$ cat src/rtl/vga_timing_if.sv
// vga_timing_if: raster timing bundle between the timing generator and the colour stage
interface vga_timing_if #(
  parameter int FRAME_W = 8
);
  logic               en;
  logic [9:0]         hpos;
  logic [9:0]         vpos;
  logic               display_on;
  logic               hsync;
  logic               vsync;
  logic               line_start;
  logic               frame_start;
  logic [FRAME_W-1:0] frame_cnt;
  modport master (
    input  en,
    output hpos, vpos, display_on, hsync, vsync, line_start, frame_start, frame_cnt
  );
  modport slave (
    output en,
    input  hpos, vpos, display_on, hsync, vsync, line_start, frame_start, frame_cnt
  );
endinterface

$ cat src/rtl/vga_timing_gen.sv
// vga_timing_gen: VGA raster counters with registered sync, blanking, strobes and frame count
module vga_timing_gen #(
  parameter int H_ACTIVE    = 640,
  parameter int H_FP        = 16,
  parameter int H_SYNC      = 96,
  parameter int H_BP        = 48,
  parameter int V_ACTIVE    = 480,
  parameter int V_FP        = 10,
  parameter int V_SYNC      = 2,
  parameter int V_BP        = 33,
  parameter bit SYNC_ACTIVE = 1'b0,
  parameter int FRAME_W     = 8
) (
  input logic           clk,
  input logic           rst,
  vga_timing_if.master  vga
);
  localparam logic [9:0] H_MAX = 10'(H_ACTIVE + H_FP + H_SYNC + H_BP - 1);
  localparam logic [9:0] V_MAX = 10'(V_ACTIVE + V_FP + V_SYNC + V_BP - 1);
  localparam logic [9:0] H_VIS = 10'(H_ACTIVE);
  localparam logic [9:0] V_VIS = 10'(V_ACTIVE);
  localparam logic [9:0] HS_0  = 10'(H_ACTIVE + H_FP);
  localparam logic [9:0] HS_1  = 10'(H_ACTIVE + H_FP + H_SYNC);
  localparam logic [9:0] VS_0  = 10'(V_ACTIVE + V_FP);
  localparam logic [9:0] VS_1  = 10'(V_ACTIVE + V_FP + V_SYNC);
  logic       h_wrap, v_wrap;
  logic [9:0] h_nxt, v_nxt;
  always_comb begin
    h_wrap = vga.hpos == H_MAX;
    v_wrap = vga.vpos == V_MAX;
    h_nxt  = h_wrap ? 10'd0 : vga.hpos + 10'd1;
    v_nxt  = h_wrap ? (v_wrap ? 10'd0 : vga.vpos + 10'd1) : vga.vpos;
  end
  // decode from the next counter values so levels line up with the registered hpos/vpos
  always_ff @(posedge clk) begin
    if (rst) begin
      vga.hpos        <= '0;
      vga.vpos        <= '0;
      vga.display_on  <= 1'b0;
      vga.hsync       <= !SYNC_ACTIVE;
      vga.vsync       <= !SYNC_ACTIVE;
      vga.line_start  <= 1'b0;
      vga.frame_start <= 1'b0;
      vga.frame_cnt   <= '0;
    end else begin
      vga.line_start  <= vga.en && h_wrap;
      vga.frame_start <= vga.en && h_wrap && v_wrap;
      if (vga.en) begin
        vga.hpos       <= h_nxt;
        vga.vpos       <= v_nxt;
        vga.display_on <= (h_nxt < H_VIS) && (v_nxt < V_VIS);
        vga.hsync      <= (h_nxt >= HS_0 && h_nxt < HS_1) ? SYNC_ACTIVE : !SYNC_ACTIVE;
        vga.vsync      <= (v_nxt >= VS_0 && v_nxt < VS_1) ? SYNC_ACTIVE : !SYNC_ACTIVE;
        if (h_wrap && v_wrap) vga.frame_cnt <= vga.frame_cnt + 1'b1;
      end
    end
  end
endmodule
$ cat src/flat_wrapper.sv
// flat-port wrapper written by rule: the top's interface ports become plain ports
module vga_timing_gen_flat 
#(
  parameter int H_ACTIVE    = 640,
  parameter int H_FP        = 16,
  parameter int H_SYNC      = 96,
  parameter int H_BP        = 48,
  parameter int V_ACTIVE    = 480,
  parameter int V_FP        = 10,
  parameter int V_SYNC      = 2,
  parameter int V_BP        = 33,
  parameter bit SYNC_ACTIVE = 1'b0,
  parameter int FRAME_W     = 8
)
  (clk, rst, vga_en, vga_hpos, vga_vpos, vga_display_on, vga_hsync, vga_vsync, vga_line_start, vga_frame_start, vga_frame_cnt);
  vga_timing_if #(.FRAME_W(FRAME_W)) vga_i ();
  input logic clk;
  input logic rst;
  input wire logic [$bits(vga_i.en)-1:0] vga_en;
  output wire logic [$bits(vga_i.hpos)-1:0] vga_hpos;
  output wire logic [$bits(vga_i.vpos)-1:0] vga_vpos;
  output wire logic [$bits(vga_i.display_on)-1:0] vga_display_on;
  output wire logic [$bits(vga_i.hsync)-1:0] vga_hsync;
  output wire logic [$bits(vga_i.vsync)-1:0] vga_vsync;
  output wire logic [$bits(vga_i.line_start)-1:0] vga_line_start;
  output wire logic [$bits(vga_i.frame_start)-1:0] vga_frame_start;
  output wire logic [$bits(vga_i.frame_cnt)-1:0] vga_frame_cnt;
  assign vga_i.en = vga_en;
  assign vga_hpos = vga_i.hpos;
  assign vga_vpos = vga_i.vpos;
  assign vga_display_on = vga_i.display_on;
  assign vga_hsync = vga_i.hsync;
  assign vga_vsync = vga_i.vsync;
  assign vga_line_start = vga_i.line_start;
  assign vga_frame_start = vga_i.frame_start;
  assign vga_frame_cnt = vga_i.frame_cnt;
  vga_timing_gen #(.H_ACTIVE(H_ACTIVE), .H_FP(H_FP), .H_SYNC(H_SYNC), .H_BP(H_BP), .V_ACTIVE(V_ACTIVE), .V_FP(V_FP), .V_SYNC(V_SYNC), .V_BP(V_BP), .SYNC_ACTIVE(SYNC_ACTIVE), .FRAME_W(FRAME_W)) u_core (.clk(clk), .rst(rst), .vga(vga_i));
endmodule
$ cat config.mk
export PLATFORM = asap7
export DESIGN_NAME = vga_timing_gen_flat
export DESIGN_NICKNAME = d
export VERILOG_FILES = /design/src/rtl/vga_timing_if.sv /design/src/rtl/vga_timing_gen.sv /design/src/flat_wrapper.sv
export SDC_FILE = /design/constraint.sdc
export NUM_CORES = 1
export LEC_CHECK = 0
export ABC_AREA = 1
export BUFFER_PORTS_ARGS = -buffer_cell BUFx2_ASAP7_75t_R
export CAP_MARGIN = 20
export CORE_UTILIZATION = 60
export CORNER = WC
export CTS_BUF_LIST = BUFx8_ASAP7_75t_R
export CTS_CLUSTER_DIAMETER = 25
export DETAILED_ROUTE_END_ITERATION = 16
export GPL_TIMING_DRIVEN = 0
export PLACE_DENSITY = 0.84
export SLEW_MARGIN = 20
export SYNTH_ARGS = -nofsm -noshare
export SYNTH_HDL_FRONTEND = slang
export SYNTH_SLANG_ARGS = --single-unit
$ cat constraint.sdc
# times in ps, capacitances in fF
create_clock -name clk -period 860 [get_ports clk]
set_input_delay 86 -clock clk [delete_from_list [all_inputs] [get_ports clk]]
set_output_delay 86 -clock clk [all_outputs]
set_load 3 [all_outputs]
==> run metrics, run 1 <==
Slowest-stage cell, CP=DFFHQNx1; P_leak=approximately 500 nW; Initial Utilization=just over 60%; core box area=just over 50 um^2; WP data required=904 ps; root buffer cell=BUFx8; WL final=roughly 560 um; port bufs=35; Syn Inst Count=roughly 260; Sink Count=33; Post-CTS Repair Setup Buffers=0; Pre-antenna DRT Iters=4; Mapped Area=31.7 um^2; Post-Route Setup TNS=0 ps; final global-route overflow total=0; M4 WL post-DR=about 50 um; Hold Buf Count CTS=0; Filler cells=291; CP max stage delay=115 ps; Critical Path Sink Type=flip-flop; CTS Buf Count=5; Syn Nets=around 260; Die X=9.26 um; fraction of layout cells with a size suffix above 1=35.4%; post-synthesis sequential area ratio=roughly 30%; Setup violations, final=0; Worst-Skew Late Latency=67 ps; delay-heaviest family, CP=simple AND/OR/NAND/NOR gates; WL/cell=roughly 1.6 um; commonest non-fill, non-tap cell in the layout=BUFx2; Distinct cells, synth=31; # DRC=0; Clock Skew=between 3 and 4 ps; cell taking the most area after synthesis=DFFHQNx1; layout overhead on the synthesized area=16.7%; diodes inserted=0; total number of vias=between 2000 and 2500; Startpoint Class=flip-flop; post-synth top area share=30.4%; Setup CP Type=reg2reg; power density over cell area=between 2000 and 2500 mW/mm^2; Ports=36; average size of a mapped cell=approximately 0.12 um^2; total track usage=under 10%; fmax=2200 MHz; final max-slew violation count=0; largest net degree at the start of global routing=12; dpl hpwl=approximately 430 um; top cells by area, synth=DFFHQNx1 30%, AOI21x1 7.0%, NOR2x1 6.6%; period utilization=a little over half; r2r setup slk=slightly above 400 ps; clk buf depth=2; routed length on M2=between 200 and 250 um; Hold Vio Cnt, Final=0; Via density=roughly 6.3; Max-cap violations=0; Min-Delay Path Class=in2reg; flops & latches, synth=33; first-pass GRT wire length=between 900 and 1000 um; RSZ-0062 raised after global routing=false; Detail Route Antenna Nets=0; critical path arrival=around 500 ps; Placer Congestion=around 0.55; Initial DRC Count=17; DIE HEIGHT=9.26 um; yosys synthesis warning count=1; worst-path fanout max=10; min Tclk post-route=around 460 ps; die area=approximately 86 um^2; Worst VDD drop=0.806 mV; Final nets=between 300 and 400; most frequent cells in the layout=44 x BUFx2, 37 x INVx1, 33 x DFFHQNx1, 24 x NOR2x1, 20 x NAND2x1; vias in the first global route=around 2100; htree depth=2; clock-pin slew on the worst setup and hold paths=around 23 ps; CTS tree=done; worst path cell trace=NAND2x2, NOR2x2, NAND2x2, NOR2x2, BUFx6f, AOI21x1, NOR2x1, NAND2x1, NOR3x1, OAI21x1; Buf/Inv on CP=1; Worst Tran Pin Value=116 ps; outcome=finished, final reports clean; Rows=26; M3 WL=~270 um; relative slew slack=63.7%; post-CTS sizing=0; Design Power=roughly 0.083 mW
## per-stage QoR
step / utilization [%] / instances / setup slack [ps] / cell area (um^2) / hold slack (ps)
final: 72.7 / 354 / 405 / 36.9 / 65.7
after global routing: 72.7 / 354 / 393 / 36.9 / 66.8
after CTS: 72.7 / 354 / 407 / 36.9 / 65.9
after detailed placement: 70.3 / 346 / 409 / 35.7 / 90.1
after global placement: 70.3 / 346 / 412 / 35.7 / 87.6
after floorplan: - / 259 / 434 / 31.7 / 85.2
## Yosys cell counts
master / instances
OR4x1: 1
AND2x2: 12
NAND2x2: 5
AND2x4: 1
NOR2x1: 24
AND3x1: 11
AO21x1: 19
AND3x2: 1
INVx4: 2
XOR2x2: 11
OA21x2: 7
INVx8: 1
NAND3x2: 1
DFFHQNx1: 33
AND4x1: 1
NOR2x2: 5
BUFx3: 1
BUFx6f: 2
INVx1: 37
OR3x1: 2
NAND3x1: 6
NOR3x1: 2
BUFx2: 9
OA211x2: 4
INVx2: 1
AOI21x1: 19
AOI211x1: 3
NAND2x1: 20
XOR2x1: 1
OR2x2: 1
OAI21x1: 16
## state kept, by name, summed over array words and instances (netlist names)
signal	count
u_core.vga.hpos	10
u_core.vga.vpos	10
u_core.vga.frame_cnt	8
u_core.vga.display_on	1
u_core.vga.frame_start	1
u_core.vga.hsync	1
u_core.vga.line_start	1
u_core.vga.vsync	1
## layout make-up
| cell class | instances | area (um^2) | share of cell area [%] |
|---|---|---|---|
| Buffer | 12 | 1.04 | 2.80 |
| Clock buffer | 6 | 1.05 | 2.84 |
| Clock inverter | 2 | 0.160 | 0.434 |
| Inverter | 41 | 2.00 | 5.41 |
| Multi-Input combinational cell | 173 | 19.0 | 51.4 |
| Sequential cell | 33 | 9.62 | 26.1 |
| Tap cell | 52 | 1.52 | 4.11 |
| Timing Repair Buffer | 35 | 2.55 | 6.91 |
## path summary, 6_finish.rpt
check | from | to | cells after the start
worst max-delay path | u_core.vga.hpos[6] | u_core.vga.vsync | 10
worst min-delay path | rst | u_core.vga.vpos[6] | 3
worst max register to register | u_core.vga.hpos[6] | u_core.vga.vsync | 10
worst min register to register | u_core.vga.vpos[8] | u_core.vga.vpos[8] | 1
## where the power goes
group          switching (mW)  internal, mW  total (mW)
sequential            0.00160        0.0371      0.0387
clock                  0.0133        0.0193      0.0326
combinational         0.00655       0.00461      0.0115
total                  0.0215        0.0610      0.0829
## per-layer routing
layer  track usage (%)  share of wire, %
M5                2.27               2.9
M4                2.93               8.9
M3                16.7                49
M6                   0                 0
M7                   0                 0
M2                18.6                39
## worst reg2reg max path: stages (launching register included)
cell and delay (ps):
DFFHQNx1 115, NAND2x2 41, NOR2x2 26, NAND2x2 34, NOR2x2 30, BUFx6f 43
AOI21x1 29, NOR2x1 26, NAND2x1 33, NOR3x1 34, OAI21x1 21
## cell families (layout without fill, tap and decap cells)
family                    after synthesis  in the layout  synth area share [%]
and+or+nand+nor                        93             93                  30.4
AOI/OAI and AO/OA                      68             68                  23.5
DFF                                    33             33                  30.4
xor gates and xnor gates               12             12                  6.13
buffers and inverters                  53             96                  9.58
No activity file was read; power rests on OpenSTA's default activity.
==> run 2: changes to the inputs <==
ABC_AREA = 0   (was 1)
CORE_UTILIZATION = 58   (was 60)
PLACE_DENSITY = 0.83   (was 0.84)
clock period = 467 ps   (was 860 ps; I/O delays follow)
==> run metrics, run 2 <==
outcome=complete, but fails checks; failing checks=setup timing; Setup WS post-layout=-12.3 ps; Setup CP Type=reg2reg; Hold Vio Cnt, Final=0; DIE HEIGHT=roughly 8.8 um; routed length on M2=about 200 um; WL/cell=about 1.6 um; CTS Buf Count=5; Syn Inst Count=between 200 and 250; Detail Route Antenna Nets=0; worst hold slack=between 50 and 60 ps; Critical Path Sink Type=flip-flop; CP max stage delay=roughly 90 ps; dpl hpwl=between 300 and 400 um; Commonest cells post-synth=37 x INVx1, 33 x DFFHQNx1, 16 x BUFx2; htree depth=2; Distinct cells, synth=29; period utilization=103%; worst-path fanout max=6; Mapped Area=approximately 26 um^2; most frequent cells in the layout=71 x BUFx2, 37 x INVx1, 33 x DFFHQNx1, 13 x NAND2x1, 12 x OR3x1; Rows=24; highest routed metal layer=M5; total number of vias=between 2000 and 2500; Syn Nets=approximately 220; worst path cell trace=OR4x1, BUFx6f, OR5x1, OR2x2, OA21x2, OA211x2, AO33x2; die area=approximately 77 um^2; Die X=8.75 um; Pre-antenna DRT Iters=3; delay-heaviest family, CP=simple AND/OR/NAND/NOR gates; Final nets=290; Worst-Skew Late Latency=66 ps; vias in the first global route=roughly 2000; Via density=between 6 and 7; final global-route overflow total=0; Buf/Inv on CP=1; Startpoint Class=flip-flop; average size of a mapped cell=0.120 um^2; final instance count without filler cells=about 340; P_leak=a little under 500 nW; Placer Congestion=between 0.4 and 0.5; total track usage=under 10%; RSZ-0062 raised after global routing=true; core box area=roughly 43 um^2; Initial DRC Count=42; min Tclk post-route=479 ps; M3 WL=between 200 and 300 um; clock-pin slew on the worst setup and hold paths=~21 ps; relative slew slack=71.6%; first-pass GRT wire length=900 um; fraction of layout cells with a size suffix above 1=43.9%; CTS tree=done; Placed Cells=slightly above 300; layout overhead on the synthesized area=28.4%; # DRC=0; biggest regs=u_core.vga.hpos (10), u_core.vga.vpos (10), u_core.vga.frame_cnt (8); Slowest-stage cell, CP=DFFHQNx1; Setup violations, final=5; post-synth top area share=36.4%; Initial Utilization=about three fifths; fmax=2090 MHz; Clock Skew=approximately 2.9 ps; Min-Delay Path Class=in2reg; critical path arrival=540 ps; Post-synth ARST share=0%; post-synthesis sequential area ratio=36.4%; port bufs=34; cell taking the most area after synthesis=DFFHQNx1; Worst VDD drop=1.20 mV; DP Area=between 30 and 40 um^2; WP data required=between 500 and 600 ps; Worst Tran Pin Value=slightly above 90 ps; Max-cap violations=0; Ports=36; most numerous cell in the Yosys netlist=INVx1; power density over cell area=3990 mW/mm^2; Filler cells=roughly 220; yosys synthesis warning count=1; WL final=between 500 and 600 um; flops & latches, synth=33; root buffer cell=BUFx8; Sink Count=33; top cells by area, synth=DFFHQNx1 36%, INVx1 6.1%, XNOR2x2 5.5%; dominant synthesized flop cell=DFFHQNx1; M4 WL post-DR=just under 60 um; fin area=between 30 and 40 um^2; diodes inserted=0; largest net degree at the start of global routing=11; final max-slew violation count=0; commonest non-fill, non-tap cell in the layout=BUFx2; clk buf depth=2
## run 2: cell type report
| class | count | area [um^2] | share of cell area [%] |
|---|---|---|---|
| flip-flops and latches | 33 | 9.62 | 28.3 |
| plain buffers | 17 | 1.41 | 4.16 |
| multi-input cells | 133 | 14.4 | 42.4 |
| clock inverters | 1 | 0.0437 | 0.129 |
| inverters | 37 | 1.63 | 4.81 |
| repair buffers | 60 | 4.40 | 13.0 |
| clock buffers | 6 | 1.05 | 3.09 |
| well taps | 48 | 1.40 | 4.12 |
## run 2: timing repair
item / 4_1_cts / 5_1_grt
setup buffers: 22 / 4
endpoints found under the setup margin: 10 / 11
resized for setup: 3 / 3
pin swaps: 12 / 8
hold buffers: 0 / 0
## run 2: path summary, 6_finish.rpt
check,to,slack [ps],cells past startpoint,from
worst max-delay path,u_core.vga.display_on,-12,7,u_core.vga.hpos[0]
worst min-delay path,u_core.vga.vpos[2],57,3,rst
worst max register to register,u_core.vga.display_on,-12,7,u_core.vga.hpos[0]
worst min register to register,u_core.vga.frame_cnt[5],94,1,u_core.vga.frame_cnt[5]
## run 2: kinds of logic (layout without fill, tap and decap cells)
family,Yosys count,after routing,synth area share (%)
simple gates,89,89,31.9
xor+xnor,10,10,6.12
buf+inv,54,121,10.9
flops,33,33,36.4
compound gates,34,34,14.8
## run 2: metrics by stage
stage          setup slack (ps)  power, mW  TNS (ps)  utilization [%]
6_report                  -12.3      0.135     -24.0             78.3
4_1_cts                   -21.9      0.135     -73.0             77.4
3_5_place_dp              -59.4     0.0798      -351             70.9
3_3_place_gp              -54.7     0.0798      -327             70.9
5_1_grt                   -18.7      0.137     -75.8             78.3
2_1_floorplan             -31.4     0.0776      -154                -
## run 2: per-layer routing
metal | GRT usage (%) | vias up
M7 | 0 | -
M6 | 0 | 0
M5 | 2.69 | 0
M4 | 3.70 | 20
M3 | 18.5 | 126
M2 | 19.6 | 1150
M1 | - | 871
## run 2: tightest hold or removal path, delay by kind of cell
family / cells / cell delay [ps]
buf+inv: 2 / 73
compound gates: 1 / 21
## run 2: report_power, final
part	total (mW)	switching [mW]	internal, mW
Sequential	0.0679	0.000678	0.0672
Combinational	0.0108	0.00591	0.00449
Clock	0.0566	0.0223	0.0343
==> run 3: changes to the inputs <==
CORE_UTILIZATION = 51   (was 58)
PLACE_DENSITY = 0.78   (was 0.83)
clock period = 440 ps   (was 467 ps; I/O delays follow)
==> run metrics, run 3 (same netlist as run 2, synthesis figures left out) <==
WP data required=488 ps; root buffer cell=BUFx8; Hold Vio Cnt, Final=0; CTS Buf Count=5; Rows=26; WL/cell=around 1.7 um; htree depth=2; Pre-antenna DRT Iters=3; hold endpoint=u_core.vga.vpos[2]; combinational share of power=8.5%; Place WS=-83.6 ps; Multi-input gate area=14.5 um^2; Die X=9.20 um; period utilization=108%; Critical Path Sink Type=flip-flop; biggest regs=u_core.vga.hpos (10), u_core.vga.vpos (10), u_core.vga.frame_cnt (8); worst-path fanout max=4; port bufs=34; diodes inserted=0; commonest non-fill, non-tap cell in the layout=BUFx2; clock-pin slew on the worst setup and hold paths=between 20 and 25 ps; Sw Ratio=a little under a quarter; final instance count without filler cells=348; first-pass GRT wire length=905 um; register area=approximately 9.6 um^2; core box area=between 50 and 60 um^2; # DRC=0; critical hold path startpoint=rst; most frequent cells in the layout=68 x BUFx2, 36 x INVx1, 33 x DFFHQNx1, 13 x NAND2x1; worst path cell trace=BUFx3, OR5x1, OR5x1, OR3x1, OR3x1, OAI21x1, AND3x1; Slowest-stage cell, CP=DFFHQNx1; total track usage=8.36%; Startpoint Class=flip-flop; Detail Route Antenna Nets=0; CTS tree=done; vias in the first global route=between 1500 and 2000; Initial Utilization=52.9%; Setup WS post-layout=-35.6 ps; switching power=approximately 0.034 mW; clk buf depth=2; P_leak=between 500 and 600 nW; Ports=36; CP max stage delay=~85 ps; min Tclk post-route=~480 ps; outcome=complete, but fails checks; final max-slew violation count=0; Placer Congestion=between 0.5 and 0.6; Setup violations, final=15; Filler cells=about 270; fraction of layout cells with a size suffix above 1=45.9%; Setup CP Type=reg2reg; Worst-Skew Late Latency=67 ps; largest net degree at the start of global routing=12; power density over cell area=slightly above 4000 mW/mm^2; dpl hpwl=~380 um; part of the power in the clock network=approximately two fifths; Hold Path Stages=3; layout overhead on the synthesized area=32.7%; Initial DRC Count=57; DIE HEIGHT=9.20 um; Flop pwr share=50.5%; final global-route overflow total=0; Sink Count=33; relative slew slack=70.7%; Design Power=between 0.1 and 0.15 mW; Power Internal=between 0.1 and 0.15 mW; Hold Buf Count CTS=0; final core utilization=70.1%; r2r setup slk=-36 ps; fmax=between 2000 and 2500 MHz; critical path arrival=between 500 and 600 ps; die area=84.7 um^2; WL final=between 500 and 600 um; r2r startpoint=u_core.vga.hpos[2]; Min-Delay Path Class=in2reg; failing checks=setup timing; total number of vias=between 2000 and 2500; Worst VDD drop=between 1 and 1.5 mV; R2R cell count=7; Max-cap violations=0; Clock Skew=around 3.0 ps; RSZ-0062 raised after global routing=true; Placed Cells=306; Worst Tran Pin Value=approximately 94 ps; reg2reg end=u_core.vga.vpos[5]; Via density=around 6.5; Final nets=just under 300
==> run 3: how the worst max path moves through the flow <==
stage | from | to | cells past startpoint
after floorplan | u_core.vga.hpos[4] | u_core.vga.vpos[4] | 7
after global placement | u_core.vga.hpos[4] | u_core.vga.vpos[5] | 7
after detailed placement | u_core.vga.hpos[4] | u_core.vga.vpos[4] | 7
after CTS | u_core.vga.hpos[2] | u_core.vga.vpos[5] | 7
after global routing | u_core.vga.hpos[2] | u_core.vga.vpos[5] | 7
final | u_core.vga.hpos[2] | u_core.vga.vpos[5] | 7
==> run 3: metal layers <==
layer / wire [um] / track usage (%) / vias to the layer above
M7: 0 / 0 / -
M6: 0 / 0 / 0
M5: 17 / 2.48 / 0
M4: 57 / 3.14 / 28
M3: 286 / 16.8 / 163
M2: 215 / 18.1 / 1172
M1: - / - / 886
==> run 3: cell type report <==
| type | count | share of cell area [%] |
|---|---|---|
| clock inverter | 3 | 0.582 |
| tap | 52 | 4.32 |
| clock buffer | 5 | 2.49 |
| inverter | 37 | 4.65 |
| multi-input combinational | 133 | 41.3 |
| buffer | 14 | 3.24 |
| timing repair buffer | 71 | 16.0 |
| sequential | 33 | 27.4 |
==> run 3: power groups by stage <==
stage                     combinational, mW  sequential, mW  clock [mW]
after CTS                            0.0117          0.0719      0.0585
after floorplan                     0.00782          0.0745           0
after detailed placement             0.0101          0.0747           0
after global routing                 0.0126          0.0720      0.0608
after global placement               0.0101          0.0746           0
final                                0.0121          0.0720      0.0585
==> run 3: repair_timing <==
item                                    CTS  global route
endpoints found under the setup margin   18            19
resized for setup                        13            10
pin swaps                                19            19
setup buffers                            32             5
==> run 3: metrics by stage <==
stage	setup TNS (ps)	hold WS (ps)	instance area, um^2
global placement	-698	91.4	30.9
global route	-387	59.0	35.1
CTS	-239	52.9	34.5
floorplan	-429	86.5	26.9
finish	-267	54.9	35.1
detailed placement	-737	95.2	30.9
==> run 3: worst max-delay path, delay by kind of cell, from the launching register on <==
family | cells | cell delay (ps)
buffers and inverters | 1 | 38
AO/OA/AOI/OAI | 1 | 22
AND/OR/NAND/NOR | 5 | 311
flip-flops | 1 | 85
